`config.mk`:
```
export PLATFORM = ihp-sg13g2
export DESIGN_NAME = clock_disp_scan_flat
export DESIGN_NICKNAME = d
export VERILOG_FILES = /design/src/rtl/clock_disp_pkg.sv /design/src/rtl/clock_disp_scan_if.sv /design/src/rtl/seg7_decode.sv /design/src/rtl/clock_disp_scan.sv /design/src/flat_wrapper.sv
export SDC_FILE = /design/constraint.sdc
export NUM_CORES = 1
export LEC_CHECK = 0
export CAP_MARGIN = 5
export CORE_MARGIN = 20
export CORE_UTILIZATION = 33
export DETAILED_ROUTE_END_ITERATION = 8
export DONT_BUFFER_PORTS = 1
export GPL_TIMING_DRIVEN = 0
export MAX_ROUTING_LAYER = Metal4
export PLACE_DENSITY = 0.48
export SETUP_SLACK_MARGIN = 0.3
export SLEW_MARGIN = 20
export SYNTH_ARGS = -nofsm -noshare
export SYNTH_HDL_FRONTEND = slang
export SYNTH_SLANG_ARGS = --single-unit
export TNS_END_PERCENT = 100
```
`constraint.sdc`:
```
create_clock -name clk -period 3.15 [get_ports clk]
set_input_delay 0.4725 -clock clk [delete_from_list [all_inputs] [get_ports clk]]
set_output_delay 0.4725 -clock clk [all_outputs]
set_load 0.01 [all_outputs]
```
`src/rtl/clock_disp_pkg.sv`:
```
// Shared constants, digit-index type and binary-to-BCD helper for the clock display scanner.
package clock_disp_pkg;

  localparam int NUM_DIGITS = 6;
  localparam logic [6:0] SEG_BLANK = 7'b1111111;

  typedef logic [2:0] digit_idx_t;

  // Active-low {g,f,e,d,c,b,a}
  localparam logic [6:0] SEG_0 = 7'b1000000;
  localparam logic [6:0] SEG_1 = 7'b1111001;
  localparam logic [6:0] SEG_2 = 7'b0100100;
  localparam logic [6:0] SEG_3 = 7'b0110000;
  localparam logic [6:0] SEG_4 = 7'b0011001;
  localparam logic [6:0] SEG_5 = 7'b0010010;
  localparam logic [6:0] SEG_6 = 7'b0000010;
  localparam logic [6:0] SEG_7 = 7'b1111000;
  localparam logic [6:0] SEG_8 = 7'b0000000;
  localparam logic [6:0] SEG_9 = 7'b0010000;

  // Returns {tens, ones}; 60..63 are deliberately not clamped and give tens=6.
  function automatic logic [7:0] bin2bcd(input logic [5:0] v);
    return {4'(v / 6'd10), 4'(v % 6'd10)};
  endfunction

endpackage

```
`src/rtl/clock_disp_scan_if.sv`:
```
// Count inputs and display outputs of the scanner; master is the counter/board side.
interface clock_disp_scan_if;
  logic [5:0] count_sec;
  logic [5:0] count_min;
  logic [5:0] count_hrs;
  logic [5:0] an;
  logic [6:0] seg;
  logic       dp;

  modport master (output count_sec, count_min, count_hrs, input an, seg, dp);
  modport slave  (input count_sec, count_min, count_hrs, output an, seg, dp);
endinterface

```
`src/rtl/seg7_decode.sv`:
```
// BCD to active-low seven-segment decoder; codes above 9 blank the digit.
module seg7_decode
  import clock_disp_pkg::*;
(
  input  logic [3:0] i_bcd,
  output logic [6:0] o_seg
);

  always_comb begin
    o_seg = SEG_BLANK;
    case (i_bcd)
      4'd0: o_seg = SEG_0;
      4'd1: o_seg = SEG_1;
      4'd2: o_seg = SEG_2;
      4'd3: o_seg = SEG_3;
      4'd4: o_seg = SEG_4;
      4'd5: o_seg = SEG_5;
      4'd6: o_seg = SEG_6;
      4'd7: o_seg = SEG_7;
      4'd8: o_seg = SEG_8;
      4'd9: o_seg = SEG_9;
      default: o_seg = SEG_BLANK;
    endcase
  end

endmodule

```
`src/rtl/clock_disp_scan.sv`:
```
// Six-digit multiplexed HH MM SS scanner with per-frame snapshot of the counts.
// Optional leading-zero blanking of the hours-tens digit: define CLK_DISP_LZB_EN.
module clock_disp_scan
  import clock_disp_pkg::*;
#(
  parameter int unsigned REFRESH_DIV = 16'd50000,
  parameter int          DIV_W       = 16
) (
  input  logic              clk,
  input  logic              reset,
  clock_disp_scan_if.slave  bus
);

  localparam logic [DIV_W-1:0] TC_VAL   = DIV_W'(REFRESH_DIV - 1);
  localparam digit_idx_t       LAST_IDX = digit_idx_t'(NUM_DIGITS - 1);

  logic [DIV_W-1:0] r_presc;
  digit_idx_t       r_idx;
  logic [5:0]       r_snap_sec, r_snap_min, r_snap_hrs;
  logic [5:0]       r_an;
  logic [6:0]       r_seg;
  logic             r_dp;

  logic             w_tc;
  logic             w_wrap;
  logic [7:0]       w_bcd_sec, w_bcd_min, w_bcd_hrs;
  logic [3:0]       w_code;
  logic [6:0]       w_seg;
  logic [5:0]       w_an;
  logic             w_dp;

  assign w_tc   = (r_presc == TC_VAL);
  // Indices 6/7 are unreachable but are folded back to 0 on the next TC.
  assign w_wrap = w_tc && (r_idx >= LAST_IDX);

  always_ff @(posedge clk or posedge reset) begin
    if (reset) begin
      r_presc    <= '0;
      r_idx      <= '0;
      r_snap_sec <= '0;
      r_snap_min <= '0;
      r_snap_hrs <= '0;
    end else begin
      r_presc <= w_tc ? '0 : r_presc + DIV_W'(1);
      if (w_wrap)    r_idx <= '0;
      else if (w_tc) r_idx <= r_idx + 3'd1;
      // Snapshot only on the 5->0 wrap so one frame never mixes two ticks.
      if (w_tc && r_idx == LAST_IDX) begin
        r_snap_sec <= bus.count_sec;
        r_snap_min <= bus.count_min;
        r_snap_hrs <= bus.count_hrs;
      end
    end
  end

  assign w_bcd_sec = bin2bcd(r_snap_sec);
  assign w_bcd_min = bin2bcd(r_snap_min);
  assign w_bcd_hrs = bin2bcd(r_snap_hrs);

  always_comb begin
    w_code = 4'hF;
    w_an   = 6'b111111;
    case (r_idx)
      3'd0: begin w_code = w_bcd_sec[3:0]; w_an = 6'b111110; end
      3'd1: begin w_code = w_bcd_sec[7:4]; w_an = 6'b111101; end
      3'd2: begin w_code = w_bcd_min[3:0]; w_an = 6'b111011; end
      3'd3: begin w_code = w_bcd_min[7:4]; w_an = 6'b110111; end
      3'd4: begin w_code = w_bcd_hrs[3:0]; w_an = 6'b101111; end
      3'd5: begin w_code = w_bcd_hrs[7:4]; w_an = 6'b011111; end
      default: begin w_code = 4'hF; w_an = 6'b111111; end
    endcase
`ifdef CLK_DISP_LZB_EN
    // Non-BCD code makes the decoder blank the digit; an[5] still strobes.
    if (r_idx == LAST_IDX && w_code == 4'd0) w_code = 4'hF;
`endif
  end

  assign w_dp = !(r_idx == 3'd2 || r_idx == 3'd4);

  seg7_decode u_dec (
    .i_bcd (w_code),
    .o_seg (w_seg)
  );

  always_ff @(posedge clk or posedge reset) begin
    if (reset) begin
      r_an  <= 6'b111111;
      r_seg <= SEG_BLANK;
      r_dp  <= 1'b1;
    end else begin
      r_an  <= w_an;
      r_seg <= w_seg;
      r_dp  <= w_dp;
    end
  end

  assign bus.an  = r_an;
  assign bus.seg = r_seg;
  assign bus.dp  = r_dp;

endmodule

```
`src/flat_wrapper.sv`:
```
// flat-port wrapper written by rule: the top's interface ports become plain ports
module clock_disp_scan_flat import clock_disp_pkg::*;
#(
  parameter int unsigned REFRESH_DIV = 16'd50000,
  parameter int          DIV_W       = 16
)
  (clk, reset, bus_count_sec, bus_count_min, bus_count_hrs, bus_an, bus_seg, bus_dp);
  clock_disp_scan_if bus_i ();
  input  logic clk;
  input  logic reset;
  input wire logic [$bits(bus_i.count_sec)-1:0] bus_count_sec;
  input wire logic [$bits(bus_i.count_min)-1:0] bus_count_min;
  input wire logic [$bits(bus_i.count_hrs)-1:0] bus_count_hrs;
  output wire logic [$bits(bus_i.an)-1:0] bus_an;
  output wire logic [$bits(bus_i.seg)-1:0] bus_seg;
  output wire logic [$bits(bus_i.dp)-1:0] bus_dp;
  assign bus_i.count_sec = bus_count_sec;
  assign bus_i.count_min = bus_count_min;
  assign bus_i.count_hrs = bus_count_hrs;
  assign bus_an = bus_i.an;
  assign bus_seg = bus_i.seg;
  assign bus_dp = bus_i.dp;
  clock_disp_scan #(.REFRESH_DIV(REFRESH_DIV), .DIV_W(DIV_W)) u_core (.clk(clk), .reset(reset), .bus(bus_i));
endmodule
```
Yosys cells after proc, flatten, opt, wreduce, memory -nomap -nowiden --
Memories as Yosys holds them, arrays and structs flattened. A register that Yosys moved wholly into a read port is not among the register bits. Index checks and enable logic that the tools add are counted.
Storage, ports and cells: RAM bits 0, word-level logic and storage cells 34, bits of input ports 20, memory bits (read-only) 112, register bits after elaboration 44, memories 1, bits in latches 0
Operators by class: mux-type cells 5, $add $sub $neg 2, eq/ne operators 6, divide/modulo/power cells 6, reduce and logical (&&, ||, !) cells 6, $mul 0, magnitude comparators 1, bitwise logic cells 0, shifts and indexed selects 0
Memories:
- (no name shown) | words 16, bits a word 7, rd ports 1, clocked after Yosys merged registers in 1, wr ports 0, RTL line seg7_decode.sv:11 | case (i_bcd)
Operator list (number):
- 6-bit case mux with 6 select lines | 1
- 4-bit case mux with 6 select lines | 1
- 6-bit by 4-bit divider with 6-bit output, second input constant | 3
- 6-bit by 4-bit remainder unit with 6-bit output, second input constant | 3
- 16-bit by 1-bit adder with 16-bit output, second input constant | 1
- 16-bit == test, second input constant | 1
- 16-bit 2-to-1 mux | 1
- 3-bit by 2-bit == test with 1-bit output, second input constant | 2
- 3-bit == test, second input constant | 2
- 3-bit 2-to-1 mux | 2
- 3-bit by 1-bit adder with 3-bit output, second input constant | 1
- 3-bit by 1-bit == test with 1-bit output, second input constant | 1
- 3-bit greater-or-equal comparator, second input constant | 1
- 3-bit zero test | 1
- 1-bit logical AND | 2
- 2-bit nonzero test | 1
- 1-bit zero test | 1
- 1-bit logical OR | 1

Logic depth before layout (Yosys ltp) --
Gate-level depths: netlist (run 1).
depth after elaboration 3, depth in mapped cells 12, depth with buffers taken out 9

Modules after synthesis --
From an unflattened synthesis (run 1), not the netlist that was laid out.
Unflattened totals: cells, all modules 287, area total of the unflattened synthesis 4956.5 um^2
By module, submodules not included:
- clock_disp_scan | area an instance 4686.3 um^2, times used 1, cells each 261
- seg7_decode | area an instance 270.3 um^2, times used 1, cells each 26

Worst setup path before layout (run 1) --
Ideal clock, no wire load.
kind reg2reg, start point register u_core.r_idx[2], end point register u_core.r_seg[6] (netlist: u_core.bus.seg[6]), period minus slack after synthesis 1.618 ns, path slack 1.532 ns, library setup time 0.122 ns, data arrival time 1.497 ns, stages on the path, launching flop included 11, cells stage by stage dfrbpq_1 > buf_8 > nor2_2 > or2_1 > a221oi_1 > nor2_2 > nor2b_1 > a221oi_1 > nand3_1 > inv_1 > mux2_1
Between the ends: longest elaborated chain between the ends 2, elaborated cells on any way between the ends 7, classes of those cells eq/ne (5); mux (1); reduce/logical (1)
RTL lines:
- from (decl) | RTL line clock_disp_scan.sv:18 | digit_idx_t r_idx;
- from (signal assigned) | RTL line clock_disp_scan.sv:46 | else if (w_tc) r_idx <= r_idx + 3'd1;
- 3-bit == test (tied with other cells) | RTL line clock_disp_scan.sv:63 | case (r_idx)
- 4-bit case mux with 6 select lines * | RTL line clock_disp_scan.sv:63
- to (decl) | RTL line clock_disp_scan.sv:21 | logic [6:0] r_seg;
Mark *: on every way between the ends. The rest lies on a longest branch, timed or not. A chain may end at the register's enable or synchronous reset.

Worst setup path after layout (run 1) --
start point register u_core.r_idx[1], end point register u_core.r_seg[6] (netlist: u_core.bus.seg[6])
Same word-level chain as after synthesis.

==> impl_metrics.yaml, run 1 <==
logic_synthesis:
  synth_nets: 341
  synthTopCellsByCount: "51 x dfrbpq_1, 31 x inv_1, 29 x o21ai_1"
  dominantRegCellSynth: "dfrbpq_1"
  synth.ff_latch_count: 51
  synth_area_um2: 5110
  count_of_distinct_cell_types_in_the_synthesized_netlist: 29
  yosys.area.top_type: "dfrbpq_1"
  netlist.area_leader.share_pct: 48.9
  post_synthesis_area_per_instance_um2: 15.9
  synth_seq_area_share_pct: 48.9
  synth_cells: 321
  synth.area.top_cells: "dfrbpq_1 49%, o21ai_1 5.1%, mux2_1 3.5%"
  most_common_cell_in_the_netlist: "dfrbpq_1"
  yosys_warnings: 1
sta:
  fin_setup_tns_ps: 0
  finalSetupViolations: 0
  max_clock_freq_mhz: 432
  tightestPinTransition_ps: 510
  final.setup_skew_ps: 5.02
  fanout_violations: 0
  report.final.hold_viol_count: 0
  layout_min_cycle_time_ps: 2320
  slew_viol_final: 0
  timing.final.crit_share_pct: 73.5
  slew_headroom_pct: 79.7
  setup_repair_after_global_routing_missed_its_margin: "no"
global_route:
  grtUsageTotal_pct: 6.88
  largest_net_degree_at_the_start_of_global_routing: 9
  grt_antenna_before_repair: 0
  gr-total-overflow: 0
  global_route_wire_length_before_repair_um: 15100
  first_global_vias: 2427
placement:
  buffer_ports.inserted: 0
  gpl.final_weighted_congestion: 0.605
  post_dp_cell_area_um2: 5280
  detailed_place_hpwl_um: 7490
floorplan:
  initial_core_util_pct: 34.1
  io_pins: 34
  floorplan.rows: 32
  placeable_area_um2: 15000
  chipWidth_um: 164
  dieHeight_um: 164
  tapCellCount: 0
  dieArea_um2: 27100
power:
  p_leak_nw: 613
  power_mw: 1.10
  cellPowerDensity_nw_per_um2: 203
  ir_drop_mv: 1.89
clock_tree:
  ctsRootBufferMaster: "buf_4"
  cts_clock_pin_slew_for_the_worst_setup_and_hold_paths_ps: 50
  tritoncts_buffers: 9
  cts_tree: "built"
  number_of_sinks_handled_by_clock_tree_synthesis: 51
  postCtsSetupRepairBufs: 0
  clock_latency_ps: 230
  cts-hold-fix-buffers: 0
  number_of_h_tree_levels: 3
  worst_case_clock_buffer_depth: 2
  post_cts_resized: 0
worst_setup_path:
  startpoint_type: "flop"
  worst-path-stages: 11
  timing.critical_path.slowest_stage_cell: "a221oi_1"
  crit_type: "flop to flop"
  critPathCaptureType: "flop"
  timing.critical_path.fanout_max: 8
  critPathArrivalTime_ps: 2430
  reg2reg_to: "u_core.bus.seg[6]$_DFF_PP1_"
  timing.critical_path.cells: "buf_2 -> buf_1 -> buf_4 -> buf_1 -> a221oi_1 -> nor2_2 -> nor2b_1 -> a221oi_1 -> nand3_1 -> inv_1 -> mux2_1"
  ff2ff_setup_slack_ps: 830
  cp_top_family: "compound AO/OA/AOI/OAI gates"
  cp_num_buf_inv: 5
  cp_slowest_stage_delay_ps: 470
  timing.reg2reg.worst_path_depth: 11
  worstPathRequired_ps: 3270
  regToRegStartpoint: "u_core.r_idx[1]$_DFFE_PP0P_"
routing:
  wl_metal3_um: 4690
  drtAntennaViolNets: 0
  metal2Wirelength_um: 4690
  initial_detailed_routing_violation_count: 72
  first_pass_iters: 4
  avgRoutedWirePerCell_um: 26.6
  routed_wl_um: 9510
  drc: 0
  vias_per_cell: 6.31
  num_vias: 2260
  metal4WireLength_um: 128
hold_path:
  path_class_of_the_lowest_slack_min_delay_path: "flop to flop"
  min-delay-start: "u_core.r_presc[3]$_DFF_PP0_"
  holdPathEnd: "u_core.r_presc[3]$_DFF_PP0_"
  hold_depth: 1
layout:
  area_growth_syn_to_layout_pct: 6.35
  count_of_antenna_diodes_in_the_layout: 0
  final_cell_area_um2: 5440
  nNetsFinal: 375
  drive_gt1_share_pct: 5.31
run:
  drv_cap: 0
outcome:
  outcome: "finished clean"
power by group:
group,internal (mW),switching [mW]
clock network,0.110,0.141
logic,0.00173,0.00887
registers,0.839,0
total,0.951,0.150
area by class of cell:
cell class,instances,area (um2)
plain buffers,17,158
clock buffers,9,131
clock inverters,5,27.2
fillers,978,9540
inverters,31,169
multi-input cells,222,2290
flip-flops and latches,51,2500
repair buffers,23,167
stage by stage:
step                hold WS, ps  cells  setup slack, ps  util, %
floorplan                   259    321             1530        -
global placement            279    321             1040     34.1
detailed placement          277    344              883     35.2
CTS                         298    358              864     36.3
global route                311    358              613     36.3
finish                      286    358              833     36.3
sequential cells by signal, indices dropped and copies added (netlist names):
signal             count
u_core.r_snap_sec      6
u_core.bus.dp          1
u_core.r_snap_hrs      6
u_core.bus.seg         7
u_core.r_snap_min      6
u_core.r_presc        16
u_core.r_idx           3
u_core.bus.an          6
cell usage in the layout (no fill, tap or decap):
cell,Yosys,final
inv_1,31,36
xor2_1,9,9
nor2_2,2,2
nor3_1,9,9
nand3b_1,6,6
or3_1,4,4
buf_1,9,32
mux2_1,10,10
a221oi_1,12,12
buf_8,1,1
nand4_1,3,3
nor4_1,2,2
or2_1,8,8
a21o_1,7,7
nor2b_1,7,7
o21ai_1,29,29
and2_1,9,9
nor2_1,25,25
a21oi_1,17,17
and3_1,3,3
and4_1,3,3
dfrbpq_1,51,51
nand2b_1,8,8
nand3_1,12,12
xnor2_1,10,10
buf_2,6,6
a22oi_1,2,2
buf_4,1,10
nand2_1,25,25
routing by layer:
metal / vias to the layer above / GRT usage [%] / share of wire, %
Metal1: 1198 / - / -
Metal2: 1042 / 11.1 / 49
Metal3: 20 / 8.78 / 49
Metal4: 0 / 0.222 / 1.3
Metal5: - / - / 0
cells by family (layout without fill, tap and decap cells):
| group | after synthesis | count (layout) | synth area share, % |
|---|---|---|---|
| flops | 51 | 51 | 48.9 |
| buf+inv | 48 | 85 | 6.39 |
| simple gates | 126 | 126 | 22.1 |
| mux | 10 | 10 | 3.55 |
| compound gates | 67 | 67 | 13.7 |
| xor+xnor | 19 | 19 | 5.39 |
how the worst max path moves through the flow:
stage / from / end / slack (ps)
3_3_place_gp: u_core.r_idx[2]$_DFFE_PP0P_ / u_core.bus.seg[0]$_DFF_PP1_ / 1040
2_1_floorplan: u_core.r_idx[2]$_DFFE_PP0P_ / u_core.bus.seg[6]$_DFF_PP1_ / 1530
4_1_cts: u_core.r_idx[1]$_DFFE_PP0P_ / u_core.bus.seg[6]$_DFF_PP1_ / 860
3_5_place_dp: u_core.r_idx[1]$_DFFE_PP0P_ / u_core.bus.seg[6]$_DFF_PP1_ / 880
5_1_grt: u_core.r_idx[1]$_DFFE_PP0P_ / u_core.bus.seg[3]$_DFF_PP1_ / 610
6_report: u_core.r_idx[1]$_DFFE_PP0P_ / u_core.bus.seg[6]$_DFF_PP1_ / 830
No activity file was read; power rests on OpenSTA's default activity.
==> run 2, diff against run 1 <==
- PLACE_DENSITY: 0.48 -> 0.5
- clock period: 3.15 -> 1.9 ns (I/O delays scaled with it)
==> impl_metrics.yaml, run 2 (synthesized netlist as in run 1, its figures left out) <==
routing:
  num_vias: 2426
  metal2Wirelength_um: 4900
  avgRoutedWirePerCell_um: 25.3
  drc: 0
  first_pass_iters: 4
  wl_metal3_um: 4950
  vias_per_cell: 6.05
  routed_wl_um: 10100
  drtAntennaViolNets: 0
  metal4WireLength_um: 279
  initial_detailed_routing_violation_count: 90
sta:
  finalSetupViolations: 0
  fanout_violations: 0
  report.final.hold_viol_count: 0
  slew_headroom_pct: 85.2
  layout_min_cycle_time_ps: 1830
  max_clock_freq_mhz: 546
  timing.final.crit_share_pct: 96.3
  tightestPinTransition_ps: 372
  fin_setup_tns_ps: 0
  setup_repair_after_global_routing_missed_its_margin: "yes"
  final.setup_skew_ps: 8.84
  slew_viol_final: 0
layout:
  nNetsFinal: 418
  most_frequent_standard_cell_in_the_layout_excluding_fill_and_tap_cells: "dfrbpq_1"
  post-route-util_pct: 40.6
  area_growth_syn_to_layout_pct: 18.8
  count_of_antenna_diodes_in_the_layout: 0
  post_layout_instance_count_excluding_filler_cells: 401
  max_flop_register: "u_core.r_presc"
  final_cell_mix: "48 x dfrbpq_1, 47 x buf_1, 34 x inv_1"
  largest_reg_flops: 16
  drive_gt1_share_pct: 15.5
floorplan:
  initial_core_util_pct: 34.1
  io_pins: 34
  tapCellCount: 0
  chipWidth_um: 164
  floorplan.rows: 32
  dieHeight_um: 164
  placeable_area_um2: 15000
  dieArea_um2: 27100
worst_setup_path:
  critPathMostFrequentCell: "buf_16"
  critPathCaptureType: "flop"
  timing.reg2reg.worst_path_depth: 14
  cp_num_buf_inv: 5
  regToRegStartpoint: "u_core.r_idx[2]$_DFFE_PP0P_"
  crit_type: "flop to flop"
  reg2reg_to: "u_core.bus.seg[0]$_DFF_PP1_"
  cp_slowest_stage_delay_ps: 320
  crit_end: "u_core.bus.seg[0]$_DFF_PP1_"
  timing.critical_path.cells: "buf_8 -> buf_16 -> buf_16 -> buf_16 -> nand2b_1 -> o21ai_1 -> a221oi_1 -> a21oi_1 -> nor3_2 -> or2_1 -> a221oi_1 -> buf_2 -> xnor2_1 -> a21oi_1"
  critPathArrivalTime_ps: 1940
  startpoint_type: "flop"
  ff2ff_setup_slack_ps: 70
  worstPathRequired_ps: 2010
  worstSetupStartpoint: "u_core.r_idx[2]$_DFFE_PP0P_"
  timing.critical_path.fanout_max: 7
  worst-path-stages: 14
  cp_top_family: "compound AO/OA/AOI/OAI gates"
  timing.critical_path.slowest_stage_cell: "a221oi_1"
placement:
  gpl.final_weighted_congestion: 0.608
  buffer_ports.inserted: 0
  dp_cell_count: 344
  detailed_place_hpwl_um: 7390
outcome:
  outcome: "finished clean"
global_route:
  first_global_vias: 2465
  grtUsageTotal_pct: 7.04
  gr-total-overflow: 0
  grt_antenna_before_repair: 0
  largest_net_degree_at_the_start_of_global_routing: 9
  global_route_wire_length_before_repair_um: 15300
clock_tree:
  worst_case_clock_buffer_depth: 2
  number_of_h_tree_levels: 3
  cts_clock_pin_slew_for_the_worst_setup_and_hold_paths_ps: 60
  cts_tree: "built"
  tritoncts_buffers: 9
  clock_latency_ps: 240
  number_of_sinks_handled_by_clock_tree_synthesis: 51
  ctsRootBufferMaster: "buf_4"
power:
  cellPowerDensity_nw_per_um2: 302
  power_mw: 1.84
  p_leak_nw: 586
  ir_drop_mv: 3.99
hold_path:
  path_class_of_the_lowest_slack_min_delay_path: "input pin to flop"
run:
  drv_cap: 0
-- run 2: cell count changes in the layout (fill, tap and decap cells not counted), sizes merged --
cell	delta
buf	+43
-- run 2: routing by layer --
metal / track usage, % / up-vias / part of all wire, %
Metal1: - / 1290 / -
Metal4: 0 / 0 / 2.8
Metal5: - / - / 0
Metal2: 11.8 / 1094 / 48
Metal3: 8.84 / 42 / 49
-- run 2: how the worst min path moves through the flow --
stage	end	slack, ps	cells after the start	start
after floorplan	u_core.r_presc[3]$_DFF_PP0_	260	1	u_core.r_presc[3]$_DFF_PP0_
after global placement	u_core.r_presc[3]$_DFF_PP0_	280	1	u_core.r_presc[3]$_DFF_PP0_
after detailed placement	u_core.r_presc[3]$_DFF_PP0_	280	1	u_core.r_presc[3]$_DFF_PP0_
after CTS	u_core.r_snap_sec[4]$_DFFE_PP0P_	130	2	bus_count_sec[4]
after global routing	u_core.r_snap_min[2]$_DFFE_PP0P_	110	2	bus_count_min[2]
final	u_core.r_snap_min[2]$_DFFE_PP0P_	140	2	bus_count_min[2]
-- run 2: what timing repair did --
item	CTS	global route
setup buffers	28	15
gates resized for setup	35	20
setup endpoints to repair	17	19
pin swaps	22	17
hold buffers	0	0
-- run 2: metrics by stage --
step                hold slack [ps]  worst slack, ps  cell area, um2
floorplan                       259              317            5110
finish                          139             69.6            6070
global route                    114            -48.8            6070
detailed placement              279             -370            5280
global placement                278             -136            5110
CTS                             133             73.2            5840
-- run 2: final cells by class --
class | instances | area, um2
buffer | 17 | 201
clock buffer | 9 | 131
clock inverter | 5 | 27.2
fill | 945 | 8910
inverter | 31 | 172
multi-input combinational | 222 | 2340
sequential | 51 | 2500
timing repair buffer | 66 | 702
-- run 2: where the power goes --
part	internal, mW	switching, mW	total (mW)
clock network	0.183	0.244	0.427
registers	1.39	0	1.39
logic	0.00286	0.0147	0.0176
total	1.58	0.258	1.84
-- run 2: worst reg2reg max path: stages (launching register included) --
cell,delay [ps]
dfrbpq_2,220
buf_8,90
buf_16,70
buf_16,70
buf_16,70
nand2b_1,40
o21ai_1,40
a221oi_1,320
a21oi_1,160
nor3_2,100
or2_1,80
a221oi_1,90
buf_2,140
xnor2_1,120
a21oi_1,90
